[src/rtl/eva_mem_initiator.sv]
// eva_mem_initiator: command-stream bus initiator for the EVA_MEM_WRAP memory port.
// Issues one registered memory op per accepted command. Reads are tracked through
// a RD_LAT-deep valid pipeline. Read data returns in order through a show-ahead FIFO.
// Optional feature macro: EVA_MINIT_CHK_EN (expected-data compare, rsp_err, err_cnt).
module eva_mem_initiator #(
    parameter int WIDTH     = 32,
    parameter int MASKBITS  = 1,
    parameter int RD_LAT    = 1,
    parameter int RSP_DEPTH = 4
) (
    input  logic                clk,
    input  logic                rst_n,
    input  logic                cmd_valid,
    output logic                cmd_ready,
    input  logic                cmd_wr,
    input  logic [31:0]         cmd_addr,
    input  logic [MASKBITS-1:0] cmd_wmsk,
    input  logic [WIDTH-1:0]    cmd_wdata,
`ifdef EVA_MINIT_CHK_EN
    input  logic [WIDTH-1:0]    cmd_exp,
`endif
    output logic                rsp_valid,
    input  logic                rsp_ready,
    output logic [WIDTH-1:0]    rsp_data,
`ifdef EVA_MINIT_CHK_EN
    output logic                rsp_err,
    output logic [15:0]         err_cnt,
`endif
    output logic                mem_rd,
    output logic [MASKBITS-1:0] mem_we,
    output logic [31:0]         mem_addr,
    output logic [WIDTH-1:0]    mem_wdata,
    input  logic [WIDTH-1:0]    mem_rdata,
    output logic                busy
);

    localparam int PW = $clog2(RSP_DEPTH);
    localparam int CW = PW + 1;

    logic                mem_rd_q,    mem_rd_d;
    logic [MASKBITS-1:0] mem_we_q,    mem_we_d;
    logic [31:0]         mem_addr_q,  mem_addr_d;
    logic [WIDTH-1:0]    mem_wdata_q, mem_wdata_d;
    logic [RD_LAT-1:0]   rd_sr_q,     rd_sr_d;
    logic [CW-1:0]       inflight_q,  inflight_d;
    logic [CW-1:0]       fifo_cnt_q,  fifo_cnt_d;
    logic [PW-1:0]       wr_ptr_q,    wr_ptr_d;
    logic [PW-1:0]       rd_ptr_q,    rd_ptr_d;
    logic [WIDTH-1:0]    fifo_data_q [RSP_DEPTH];
    logic [WIDTH-1:0]    fifo_data_d [RSP_DEPTH];

    logic          accept;
    logic          acc_rd;
    logic          push;
    logic          pop;
    logic [CW-1:0] occ;

    // Credit is taken from registered counters only, so a pop frees a slot one cycle later.
    assign occ       = inflight_q + fifo_cnt_q;
    assign cmd_ready = (occ < CW'(RSP_DEPTH));
    assign busy      = (occ != '0);
    assign accept    = cmd_valid & cmd_ready;
    assign acc_rd    = accept & ~cmd_wr;
    assign push      = rd_sr_q[RD_LAT-1];
    assign rsp_valid = (fifo_cnt_q != '0);
    assign pop       = rsp_valid & rsp_ready;
    assign rsp_data  = rsp_valid ? fifo_data_q[rd_ptr_q] : '0;
    assign mem_rd    = mem_rd_q;
    assign mem_we    = mem_we_q;
    assign mem_addr  = mem_addr_q;
    assign mem_wdata = mem_wdata_q;

    // Next-state for the issue register, read-tracking pipeline, counters and FIFO pointers.
    always_comb begin
        mem_rd_d    = acc_rd;
        mem_we_d    = (accept && cmd_wr) ? cmd_wmsk : '0;
        mem_addr_d  = accept ? cmd_addr : mem_addr_q;
        mem_wdata_d = (accept && cmd_wr) ? cmd_wdata : mem_wdata_q;

        rd_sr_d    = '0;
        rd_sr_d[0] = mem_rd_q;
        for (int i = 1; i < RD_LAT; i++) begin
            rd_sr_d[i] = rd_sr_q[i-1];
        end

        inflight_d = inflight_q;
        if (acc_rd && !push) begin
            inflight_d = inflight_q + CW'(1);
        end else if (!acc_rd && push) begin
            inflight_d = inflight_q - CW'(1);
        end

        fifo_cnt_d = fifo_cnt_q;
        if (push && !pop) begin
            fifo_cnt_d = fifo_cnt_q + CW'(1);
        end else if (pop && !push) begin
            fifo_cnt_d = fifo_cnt_q - CW'(1);
        end

        wr_ptr_d = push ? wr_ptr_q + PW'(1) : wr_ptr_q;
        rd_ptr_d = pop  ? rd_ptr_q + PW'(1) : rd_ptr_q;
    end

    // FIFO storage write; capacity is guaranteed by the credit rule.
    always_comb begin
        fifo_data_d = fifo_data_q;
        if (push) begin
            fifo_data_d[wr_ptr_q] = mem_rdata;
        end
    end

    // Control state with synchronous active-low reset that discards everything in flight.
    always_ff @(posedge clk) begin
        if (!rst_n) begin
            mem_rd_q    <= 1'b0;
            mem_we_q    <= '0;
            mem_addr_q  <= '0;
            mem_wdata_q <= '0;
            rd_sr_q     <= '0;
            inflight_q  <= '0;
            fifo_cnt_q  <= '0;
            wr_ptr_q    <= '0;
            rd_ptr_q    <= '0;
        end else begin
            mem_rd_q    <= mem_rd_d;
            mem_we_q    <= mem_we_d;
            mem_addr_q  <= mem_addr_d;
            mem_wdata_q <= mem_wdata_d;
            rd_sr_q     <= rd_sr_d;
            inflight_q  <= inflight_d;
            fifo_cnt_q  <= fifo_cnt_d;
            wr_ptr_q    <= wr_ptr_d;
            rd_ptr_q    <= rd_ptr_d;
        end
    end

    // Data-only storage needs no reset: it is only observed behind valid bits.
    always_ff @(posedge clk) begin
        fifo_data_q <= fifo_data_d;
    end

`ifdef EVA_MINIT_CHK_EN
    logic [WIDTH-1:0] exp_issue_q, exp_issue_d;
    logic [WIDTH-1:0] exp_sr_q    [RD_LAT];
    logic [WIDTH-1:0] exp_sr_d    [RD_LAT];
    logic [WIDTH-1:0] fifo_exp_q  [RSP_DEPTH];
    logic [WIDTH-1:0] fifo_exp_d  [RSP_DEPTH];
    logic [15:0]      err_cnt_q,  err_cnt_d;

    assign rsp_err = rsp_valid & (rsp_data != fifo_exp_q[rd_ptr_q]);
    assign err_cnt = err_cnt_q;

    // Expected data rides alongside each read through the tag pipeline into the FIFO.
    always_comb begin
        exp_issue_d = acc_rd ? cmd_exp : exp_issue_q;
        exp_sr_d    = exp_sr_q;
        exp_sr_d[0] = exp_issue_q;
        for (int i = 1; i < RD_LAT; i++) begin
            exp_sr_d[i] = exp_sr_q[i-1];
        end
        fifo_exp_d = fifo_exp_q;
        if (push) begin
            fifo_exp_d[wr_ptr_q] = exp_sr_q[RD_LAT-1];
        end
        err_cnt_d = err_cnt_q;
        if (pop && rsp_err && (err_cnt_q != 16'hFFFF)) begin
            err_cnt_d = err_cnt_q + 16'd1;
        end
    end

    // Compare storage follows the data path; only the mismatch counter is reset.
    always_ff @(posedge clk) begin
        exp_issue_q <= exp_issue_d;
        exp_sr_q    <= exp_sr_d;
        fifo_exp_q  <= fifo_exp_d;
        if (!rst_n) begin
            err_cnt_q <= '0;
        end else begin
            err_cnt_q <= err_cnt_d;
        end
    end
`else
    // Without the compare feature responses carry read data only.
`endif

endmodule
[config.mk]
export PLATFORM = ihp-sg13g2
export DESIGN_NAME = eva_mem_initiator
export DESIGN_NICKNAME = d
export VERILOG_FILES = /design/src/rtl/eva_mem_initiator.sv
export SDC_FILE = /design/constraint.sdc
export NUM_CORES = 1
export LEC_CHECK = 0
export BUFFER_PORTS_ARGS = -buffer_cell sg13g2_buf_2
export CORE_ASPECT_RATIO = 2
export CORE_UTILIZATION = 30
export CTS_CLUSTER_DIAMETER = 150
export DETAILED_ROUTE_END_ITERATION = 10
export GPL_TIMING_DRIVEN = 0
export HOLD_SLACK_MARGIN = 0.02
export PLACE_DENSITY_LB_ADDON = 0.25
export SETUP_SLACK_MARGIN = 0.15
export SKIP_CTS_REPAIR_TIMING = 1
export SLEW_MARGIN = 20
export SYNTH_ARGS = -nofsm -noshare
export SYNTH_HDL_FRONTEND = slang
export SYNTH_SLANG_ARGS = --single-unit
[constraint.sdc]
create_clock -name clk -period 1.4 [get_ports clk]
set_clock_uncertainty 0.1 [all_clocks]
set_input_delay 0.28 -clock clk [delete_from_list [all_inputs] [get_ports clk]]
set_output_delay 0.28 -clock clk [all_outputs]
set_load 0.02 [all_outputs]
Word level (Yosys, flattened, before mapping)
Cells that the tools add are included.

$add $sub $neg: 7. Order comparisons: 4. Multiplexer cells: 11. Bitwise logic cells: 6. Reductions and logical operators: 14.

Operator list (count): bitwise mux 128 bit (1); two-way mux 32 bit (4); binary-select mux 32 bit (select 2 bit) (1); demux 32 bit (select 2 bit) (1); two-way mux 3 bit (4); adder 3 x 1 -> 3 bit (second input constant) (2); >= comparator 3 bit (second input constant) (2); logical AND 1 bit (6); NOT 2 -> 3 bit (2); nonzero test 3 bit (2); subtractor 3 x 1 -> 3 bit (second input constant) (2); adder 2 x 1 -> 2 bit (second input constant) (2); nonzero test 2 bit (2); adder 3 bit (1); bitwise AND 1 bit (3); logical NOT 1 bit (3); less-than comparator 3 x 1 -> 1 bit (second input constant) (1); less-than comparator 3 bit (second input constant) (1); AND reduction 2 bit (1); NOT 1 bit (1).

Flip-flop bits (word level): 205. Bits of input ports: 102. Output and inout bits: 101. Word-level logic and storage cells: 55.

Longest topological paths before layout
Gate-level depths: netlist of the first run.

Depth in word-level cells: 8. Depth in mapped cells: 9. Mapped depth without buffers: 5.

Least setup slack after synthesis of the first run
No wires, ideal clock.

Kind: register -> output. Start: register rd_ptr_q[0]. End: output rsp_data[12]. Arrival: 914 ps. Data required time: 1020 ps. Slack: 106 ps. Cell stages (with the launch flop): 5. Path buffers: 2. Cells stage by stage: dfrbpq_1 buf_2 buf_2 mux4_1 nor2b_1.

Longest elaborated chain between the ends: 5.

RTL lines: start: declaration (line 48) `logic [PW-1:0] rd_ptr_q, rd_ptr_d;`; start signal: assignment (line 133) `rd_ptr_q <= rd_ptr_d;`; NOT 2 -> 3 bit (not written as such) (line 67) `assign rsp_data = rsp_valid ? fifo_data_q[rd_ptr_q] : '0;`; binary-select mux 32 bit (select 2 bit) (line 67); two-way mux 32 bit (not written as such) (2 in series) (line 67); two-way mux 32 bit (line 67); end: declaration (line 24) `output logic [WIDTH-1:0] rsp_data,`.

Every way passes these cells. The select of a mux whose other input is x is not followed.

Worst setup path in the final report of the first run
Start: register fifo_cnt_q[1]. End: output rsp_data[6].

Longest elaborated chain between the ends: 2.

RTL lines: start: declaration (line 46) `logic [CW-1:0] fifo_cnt_q, fifo_cnt_d;`; start signal: assignment (line 131) `fifo_cnt_q <= fifo_cnt_d;`; nonzero test 3 bit (line 65) `assign rsp_valid = (fifo_cnt_q != '0);`; two-way mux 32 bit (line 67).

Every way passes these cells.

==> results of run 1 <==
==> sequential cells by signal, indices dropped and copies added (netlist names) <==
signal	cells
mem_wdata	32
mem_we	1
fifo_data_q	128
fifo_cnt_q	3
mem_rd	1
mem_addr	32
rd_ptr_q	2
push	1
inflight_q	3
wr_ptr_q	2
==> stage by stage <==
| step | hold slack (ns) | utilization | setup slack, ns |
|---|---|---|---|
| 2_1_floorplan | 0.199 | - | 0.106 |
| 3_3_place_gp | 0.170 | 0.360 | -0.197 |
| 3_5_place_dp | 0.177 | 0.366 | -0.569 |
| 4_1_cts | 0.0372 | 0.393 | -0.752 |
| 5_1_grt | 0.0392 | 0.430 | -0.228 |
| 6_report | 0.0895 | 0.430 | -0.124 |
==> final timing paths <==
path	slack [ns]	depth (start not counted)	from	to
setup / recovery	-0.12	9	fifo_cnt_q[1]	rsp_data[6]
hold / removal	0.09	3	cmd_wmsk	mem_we
setup reg to reg	-0.12	12	fifo_cnt_q[1]	mem_wdata[7]
hold reg to reg	0.18	1	mem_rd	push
==> power by group <==
| part | switching [uW] | internal (uW) |
|---|---|---|
| sequential | 167 | 8490 |
| clock | 1800 | 3480 |
| combinational | 604 | 1130 |
==> kinds of logic (layout without fill, tap and decap cells) <==
| kind of cell | after synthesis | count (layout) | share of synthesized area |
|---|---|---|---|
| and+or+nand+nor | 174 | 174 | 0.0901 |
| AOI/OAI and AO/OA | 42 | 42 | 0.0232 |
| xor gates and xnor gates | 10 | 10 | 0.00848 |
| other | 1 | 205 | 0.000424 |
| muxes | 196 | 196 | 0.245 |
| buffers and inverters | 58 | 378 | 0.0459 |
| DFF | 205 | 205 | 0.587 |
==> routing by layer <==
metal   wire, microns  vias up  share of wire
Metal1              -     3476              -
Metal2          19900     2699           0.56
Metal3          15500       26           0.44
Metal4             72        0         0.0020
Metal5              0        -              0
==> placed cells by master, fill, tap and decap left out, types with 4 or more instances in the layout <==
master	n
buf_4	13
nand3_1	34
buf_8	45
nand2_1	36
mux4_1	32
nor2b_1	26
and2_1	42
xnor2_1	6
o21ai_1	35
buf_2	201
dfrbpq_1	201
xor2_1	4
buf_16	67
dfrbpq_2	4
buf_1	50
nor2b_2	12
tiehi	205
mux2_1	162
==> worst max-delay path, cell delays in order (launching register included) <==
cell      delay, ns
dfrbpq_2       0.19
buf_16         0.08
buf_16         0.07
nor3_2         0.10
buf_8          0.12
buf_16         0.07
buf_16         0.06
buf_16         0.07
nor2b_1        0.03
buf_2          0.09
==> area by class of cell <==
type | instances | area share
sequential | 205 | 0.412
multi-input combinational | 422 | 0.260
timing repair buffer | 286 | 0.155
clock buffer | 34 | 0.0624
tie | 205 | 0.0610
buffer | 56 | 0.0485
inverter | 2 | 0.000596
==> run_results.csv, run 1 <==
group,metric,value,unit
grt,busiest_layer,"Metal2",
sta,finalSetupViolCount,93,
power_and_ir_drop,leakage,2.24,uW
grt,gr-usage-metal2,0.157,
sta,maxSlewHeadroom,0.915,
placement,placed_cells,1136,
finish,multi_input_area,0.00634,sq mm
floorplanning,io_pins,203,
finish,nNetsFinal,1311,
detailed_routing,vias_per_cell,5.12,
grt,grt_use_metal4,0,
sta,slew_violations,0,
sta,tightest_slew,0.212,ns
grt,grtUsageTotal,0.0615,
clock_tree,clkSinkCount,205,
synthesis,ys_types,33,
sta,hold_viol_final,0,
sta,fmax,656,MHz
grt,grt_use_metal3,0.0954,
sta,fin_tns_setup,-6.71,ns
finish,n_antenna_cell,0,
clock_tree,htreeDepth,2,
sta,timing.final.ws_setup,-0.124,ns
synthesis,syn_inst,686,
synthesis,netlist.area_leader.share,0.587,
detailed_routing,via_count,6201,
synthesis,synth_area_leaders,"dfrbpq_1, mux2_1, mux4_1, and2_1, nor2b_1",
hold_path,hold_class,"in2reg",
finish,final_area,0.0244,sq mm
run_status,outcome,"complete, but fails checks",
worst_setup_path,required,1.02,ns
grt,grt_pass1_wl,52100,microns
synthesis,ys_seq_area_frac,0.587,
detailed_routing,drt_wl_total,35500,microns
clock_tree,cts_tree,"done",
synthesis,yosysTopAreaCell,"dfrbpq_1",
floorplanning,core.rowCount,89,
floorplanning,core,0.0567,sq mm
sta,drv_fanout,0,
detailed_routing,drt_iter0_drc,181,
finish,fillerInstances,3261,
worst_setup_path,cp_max_fo,8,
detailed_routing,firstDrtPassIters,4,
power_and_ir_drop,total_power,15700,uW
placement,dp_hpwl,27700,microns
power_and_ir_drop,power_density,643,mW/mm^2
floorplanning,dieArea,0.0760,sq mm
placement,port_buffers,201,
synthesis,synth_top_flop_cell,"dfrbpq_1",
worst_setup_path,crit_path_end_kind,"output pin",
sta,rsz0062_at_grt,"yes",
placement,gp_congestion,0.561,
synthesis,ys_ff_latch,205,
floorplanning,dieHeight,373,microns
floorplanning,initial_utilization,0.302,
run_status,violations,"setup timing",
clock_tree,cts.path.max_buffers,3,
synthesis,synth_area,0.0171,sq mm
finish,syn2layout_area_growth,42.4,%
synthesis,avgSynthCellArea,25.0,sq um
floorplanning,tapCellCount,0,
finish,ff_latch_area,0.0101,sq mm
grt,antenna_found_initial,0,
grt,grt_max_degree,9,
clock_tree,clk_latency,0.25,ns
finish,stdcell_count,1210,
clock_tree,cts_root_buffer,"buf_16",
worst_setup_path,crit_arrival,1.14,ns
job,maxCapViolations,0,
placement,post_dp_cell_area,0.0208,sq mm
floorplanning,fp.dieW,204,microns
synthesis,yosysMostFrequentCell,"dfrbpq_1",
clock_tree,cts_buffers,31,
sta,fin_crit,1.52,ns
grt,grt_pass1_vias,6955,
synthesis,synth_top_cells_by_count,"dfrbpq_1, mux2_1, and2_1",
detailed_routing,drc,0,
worst_setup_path,crit_type,"reg2out",
worst_setup_path,start_kind,"flop",
finish,drive_gt1_frac,0.294,
power_and_ir_drop,ir_drop,8.95,mV
sta,final.period_utilization,1.09,
detailed_routing,wl_per_cell,29.4,microns
synthesis,yosys_warnings,1,
clock_tree,cts.clk_slew.worst_paths,0.03,ns
detailed_routing,postRouteAntennaNets,0,
grt,overflow,0,
(Power assumes the default switching activity.)
==> run 2: changes to the inputs <==
==> constraint.sdc (replaced) <==
create_clock -name clk -period 1.4 [get_ports clk]
set_clock_uncertainty 0.1 [all_clocks]
set_input_delay 0 -clock clk [delete_from_list [all_inputs] [get_ports clk]]
set_output_delay 0 -clock clk [all_outputs]
set_load 0.02 [all_outputs]
==> run_results.csv, run 2 (synthesized netlist as in run 1, its figures left out) <==
group,metric,value,unit
finish,largest_reg_flops,128,
power_and_ir_drop,leakage,2.17,uW
power_and_ir_drop,pwr-share-seq,0.546,
placement,dp_hpwl,27700,microns
worst_setup_path,crit_type,"reg2reg",
finish,stdcell_count,1316,
sta,timing.final.ws_setup,-0.0291,ns
clock_tree,cts.path.max_buffers,3,
detailed_routing,postRouteAntennaNets,0,
run_status,violations,"setup timing",
worst_setup_path,rr_startpoint,"fifo_cnt_q[1]",
clock_tree,cts.clk_slew.worst_paths,0.03,ns
worst_setup_path,start_kind,"flop",
floorplanning,dieHeight,373,microns
sta,slew_violations,0,
clock_tree,cts_buffers,31,
detailed_routing,via_count,6589,
worst_setup_path,required,1.41,ns
detailed_routing,drt_wl_total,36400,microns
grt,busiest_layer,"Metal2",
clock_tree,clk_latency,0.25,ns
finish,n_antenna_cell,0,
sta,tightest_slew,0.216,ns
worst_setup_path,cp_top_family,"buffers and inverters",
sta,finalSetupViolCount,9,
finish,drive_gt1_frac,0.270,
grt,overflow,0,
sta,final.period_utilization,1.02,
floorplanning,core,0.0567,sq mm
sta,hold_viol_final,0,
detailed_routing,drc,0,
hold_path,hold_path_depth,1,
floorplanning,core.rowCount,89,
grt,antenna_found_initial,0,
floorplanning,tapCellCount,0,
grt,grtUsageTotal,0.0615,
floorplanning,io_pins,203,
finish,nNetsFinal,1417,
grt,grt_pass1_vias,6955,
floorplanning,initial_utilization,0.302,
grt,grt_use_metal4,0,
sta,fin_tns_setup,-0.0817,ns
worst_setup_path,slowest_stage,"dfrbpq_2",
finish,fillerInstances,3130,
worst_setup_path,cpMostUsedCell,"buf_16",
worst_setup_path,ff2ff_path_depth,10,
finish,final_common_cell,"tiehi",
placement,port_buffers,201,
detailed_routing,firstDrtPassIters,4,
detailed_routing,drt_iter0_drc,245,
finish,final_area,0.0260,sq mm
finish,syn2layout_area_growth,52.1,%
clock_tree,cts_root_buffer,"buf_16",
power_and_ir_drop,power_density,609,mW/mm^2
power_and_ir_drop,switching_share,0.164,
clock_tree,clkSinkCount,205,
hold_path,hp-start,"mem_rd",
power_and_ir_drop,comb_power_share,0.121,
placement,gp_congestion,0.561,
power_and_ir_drop,power.switching,2600,uW
grt,grt_pass1_wl,52100,microns
worst_setup_path,worst-path-stages,10,
floorplanning,dieArea,0.0760,sq mm
detailed_routing,wl_per_cell,27.7,microns
sta,rsz0062_at_grt,"yes",
clock_tree,htreeDepth,2,
placement,post_dp_cell_area,0.0208,sq mm
grt,gr-usage-metal2,0.157,
finish,layout_common_cells,"tiehi, buf_2, dfrbpq_1",
job,maxCapViolations,0,
clock_tree,cts_tree,"done",
grt,grt_use_metal3,0.0954,
worst_setup_path,cp_num_buf_inv,6,
run_status,outcome,"complete, but fails checks",
worst_setup_path,crit_path_end_kind,"flop",
worst_setup_path,slowest_delay,0.19,ns
power_and_ir_drop,power.internal,13300,uW
finish,regMostFlops,"fifo_data_q",
detailed_routing,vias_per_cell,5.01,
sta,fin_crit,1.43,ns
sta,drv_fanout,0,
sta,fmax,700,MHz
power_and_ir_drop,ir_drop,8.97,mV
worst_setup_path,startpoint,"fifo_cnt_q[1]",
placement,placed_cells,1136,
worst_setup_path,crit_arrival,1.44,ns
power_and_ir_drop,clock_power_share,0.333,
grt,grt_max_degree,9,
worst_setup_path,path_cells,"buf_16 -> a22oi_1 -> or3_1 -> nand4_1 -> buf_2 -> buf_8 -> buf_16 -> buf_16 -> buf_16 -> o21ai_1",
worst_setup_path,cp_max_fo,8,
sta,maxSlewHeadroom,0.914,
hold_path,hold_class,"reg2reg",
floorplanning,fp.dieW,204,microns
==> run 2: cell types whose count changed in the layout (fill, tap and decap cells not counted) <==
cell,before,now
buf_8,45,52
dlygate4sd3_1,0,102
inv_1,0,2
buf_1,50,54
nand2_2,3,2
buf_4,13,9
nor2b_2,12,14
nand2_1,36,37
buf_16,67,64
nor2b_1,26,24
inv_2,2,0
==> run 2: path summary, 6_finish.rpt <==
kind                       end  slack (ns)
setup / recovery  mem_wdata[7]       -0.03
hold / removal            push        0.18
setup reg to reg  mem_wdata[7]       -0.03
hold reg to reg           push        0.18
==> run 2: layout make-up <==
cell class | count | area (sq um) | share of cell area
buffer | 56 | 1110 | 0.0426
clock buffer | 34 | 1520 | 0.0584
inverter | 2 | 10.9 | 0.000418
multi-input combinational | 422 | 6350 | 0.244
sequential | 205 | 10100 | 0.386
tie | 205 | 1490 | 0.0571
timing repair buffer | 392 | 5510 | 0.212
==> run 2: power groups by stage <==
stage,sequential [uW],clock [uW],combinational [uW]
6_report,8660,5280,1920
5_1_grt,8700,5620,2060
4_1_cts,8670,5400,1420
3_5_place_dp,8720,0,1410
3_3_place_gp,8710,0,1370
2_1_floorplan,8720,0,952
==> run 2: routing by layer <==
metal | vias up | routed length, microns | part of all wire
Metal3 | 31 | 15500 | 0.43
Metal1 | 3688 | - | -
Metal4 | 0 | 318 | 0.0087
Metal2 | 2870 | 20600 | 0.56
Metal5 | - | 0 | 0
==> run 2: metrics by stage <==
step	setup WS (ns)	util	hold slack, ns	power (uW)
5_1_grt	-0.125	0.459	0.146	16400
6_report	-0.0291	0.459	0.179	15900
3_3_place_gp	-0.0379	0.360	0.0526	10100
2_1_floorplan	0.147	-	-0.0141	9670
3_5_place_dp	-0.569	0.366	0.0529	10100
4_1_cts	-0.586	0.393	-0.243	15500
==> run 3: changes to the inputs <==
Settings changed: ABC_AREA set to 1, CORE_UTILIZATION 30 to 46.
==> run_results.csv, run 3 <==
group,metric,value,unit
synthesis,synth_top_flop_cell,"dfrbpq_1",
worst_setup_path,cp_max_fo,8,
synthesis,ys_seq_area_frac,0.587,
grt,overflow,0,
detailed_routing,via_count,9738,
power_and_ir_drop,comb_power_share,0.303,
sta,hold_viol_final,0,
clock_tree,cts.clk_slew.worst_paths,0.03,ns
sta,drv_fanout,0,
worst_setup_path,crit_path_end_kind,"output pin",
grt,grt_pass1_wl,58800,microns
clock_tree,cts_tree,"done",
power_and_ir_drop,leakage,0.901,uW
power_and_ir_drop,clock_power_share,0.244,
sta,rsz0062_at_grt,"yes",
sta,tightest_slew,0.223,ns
power_and_ir_drop,switching_share,0.249,
synthesis,avgSynthCellArea,15.9,sq um
worst_setup_path,crit_arrival,1.40,ns
placement,place_ws,-0.355,ns
detailed_routing,metal2_length,25800,microns
power_and_ir_drop,power_density,769,mW/mm^2
floorplanning,fp.dieW,171,microns
finish,regMostFlops,"fifo_data_q",
synthesis,ys_ff_latch,205,
sta,maxSlewHeadroom,0.911,
finish,syn2layout_area_growth,54.8,%
sta,final.period_utilization,1.07,
worst_setup_path,start_kind,"flop",
detailed_routing,postRouteAntennaNets,0,
placement,port_buffers,201,
synthesis,netlist.area_leader.share,0.587,
synthesis,synth_mux_area_frac,0,
sta,fin_crit,1.50,ns
synthesis,synth_area_leaders,"dfrbpq_1, o21ai_1, a21oi_1, nand2_1, inv_1",
worst_setup_path,slowest_stage,"dfrbpq_1",
clock_tree,clk_latency,0.30,ns
finish,fillerInstances,1481,
synthesis,synth-compound-area-share,0.195,
placement,gp_congestion,0.575,
synthesis,yosysMostFrequentCell,"dfrbpq_1",
detailed_routing,drt_wl_total,46600,microns
worst_setup_path,r2r_setup_slack,-0.09,ns
detailed_routing,drc,0,
synthesis,synth_top_cells_by_count,"dfrbpq_1, o21ai_1, a21oi_1",
synthesis,synth_xor_area_frac,0.00254,
worst_setup_path,cpMostUsedCell,"buf_8",
detailed_routing,firstDrtPassIters,5,
hold_path,hp-start,"cmd_wr",
clock_tree,clkSinkCount,205,
synthesis,yosys_warnings,1,
clock_tree,cts_root_buffer,"buf_8",
floorplanning,core.rowCount,71,
finish,drive_gt1_frac,0.245,
finish,nNetsFinal,1834,
worst_setup_path,ff2ff_path_depth,14,
worst_setup_path,crit_type,"reg2out",
finish,layout_common_cells,"buf_2, tiehi, dfrbpq_1",
worst_setup_path,startpoint,"rd_ptr_q[1]",
sta,worst_hold_slack,0.0279,ns
hold_path,hold_path_depth,5,
grt,grt_max_degree,9,
detailed_routing,wl_per_cell,26.9,microns
finish,n_antenna_cell,0,
floorplanning,io_pins,203,
sta,fin_tns_setup,-1.29,ns
worst_setup_path,rr_startpoint,"fifo_cnt_q[1]",
synthesis,synth_area,0.0171,sq mm
sta,timing.final.ws_setup,-0.0953,ns
synthesis,syn_inst,1075,
finish,final_common_cell,"buf_2",
worst_setup_path,path_cells,"inv_1 -> buf_8 -> buf_8 -> buf_1 -> buf_8 -> nand3_1 -> a21oi_2 -> buf_8",
worst_setup_path,slowest_delay,0.17,ns
grt,grtUsageTotal,0.0985,
power_and_ir_drop,power.internal,15300,uW
hold_path,hold_class,"in2reg",
floorplanning,initial_utilization,0.470,
clock_tree,cts.path.max_buffers,3,
sta,finalSetupViolCount,38,
grt,antenna_found_initial,0,
sta,slew_violations,0,
worst_setup_path,timing.rr.end,"mem_wdata[27]",
detailed_routing,wl_metal3,17400,microns
placement,dp_hpwl,31000,microns
hold_path,min_to,"mem_wdata[6]",
floorplanning,dieArea,0.0528,sq mm
sta,fmax,669,MHz
floorplanning,core,0.0365,sq mm
run_status,violations,"setup timing",
run_status,outcome,"complete, but fails checks",
job,maxCapViolations,0,
floorplanning,dieHeight,308,microns
detailed_routing,drt_iter0_drc,686,
power_and_ir_drop,power.switching,5070,uW
synthesis,yosysTopAreaCell,"dfrbpq_1",
clock_tree,cts_buffers,31,
detailed_routing,vias_per_cell,5.62,
worst_setup_path,required,1.30,ns
floorplanning,tapCellCount,0,
grt,grt_pass1_vias,8623,
synthesis,synth_comb_area_leader,"compound AO/OA/AOI/OAI gates",
clock_tree,htreeDepth,2,
power_and_ir_drop,ir_drop,13.5,mV
detailed_routing,wl_metal4,3480,microns
synthesis,ys_types,22,
synthesis,synthSimpleGateAreaFrac,0.132,
finish,largest_reg_flops,128,
power_and_ir_drop,pwr-share-seq,0.454,
## run 3: cell types whose count changed after synthesis, sizes merged, moves of 33 or more
cell	before	now
nand2	39	120
inv	2	146
a21oi	4	166
nand2b	2	66
o21ai	35	200
nor2b	38	5
and2	42	0
nor2	6	41
mux2	164	0
## run 3: area by class of cell
type                    count  area [sq um]  share of cell area
flip-flops and latches    205         10100               0.379
multi-input cells         647          5840               0.220
repair buffers            420          5810               0.219
tie cells                 205          1490              0.0562
clock buffers              34          1410              0.0533
plain buffers              76          1090              0.0410
inverters                 146           815              0.0307
## run 3: logic make-up after synthesis
| group | after synthesis |
|---|---|
| flops | 205 |
| simple gates | 277 |
| xor+xnor | 3 |
| other cells | 1 |
| buf+inv | 222 |
| compound gates | 367 |
## run 3: power by group through the flow
stage | Clock (uW) | Sequential [uW] | Combinational (uW)
after floorplan | 0 | 9370 | 2190
after global placement | 0 | 9250 | 3700
after detailed placement | 0 | 9280 | 3930
after CTS | 4940 | 9220 | 3960
after global routing | 5180 | 9320 | 6610
final | 4960 | 9250 | 6170
## run 3: how the worst max path moves through the flow
| stage | endpoint | slack, ns | cells after the start |
|---|---|---|---|
| finish | rsp_data[11] | -0.1 | 8 |
| global route | inflight_q[1] | -0.18 | 15 |
| CTS | rsp_data[23] | -0.69 | 10 |
| detailed placement | mem_wdata[27] | -0.36 | 14 |
| global placement | mem_wdata[14] | 0.04 | 12 |
| floorplan | mem_wdata[14] | 0.18 | 12 |
## run 3: routing by layer
layer   track usage  vias to the layer above  share of wire
Metal5            0                        -        0.00017
Metal4      0.00513                        2          0.075
Metal3        0.143                      451           0.37
Metal2        0.257                     4501           0.55
Metal1            -                     4784              -
## run 3: per-stage QoR
stage	utilization	instances	area, sq um	power (uW)
floorplan	-	1279	18600	11600
global placement	0.560	1480	20400	12900
detailed placement	0.575	1553	21000	13200
CTS	0.613	1587	22400	18100
global route	0.727	1733	26500	21100
finish	0.727	1733	26500	20400
## run 3: critical path, delay by kind of cell (launching register included)
| kind | cells | cell delay (ns) |
|---|---|---|
| buf+inv | 6 | 0.65 |
| simple gates | 1 | 0.14 |
| flops | 1 | 0.17 |
| compound gates | 1 | 0.13 |
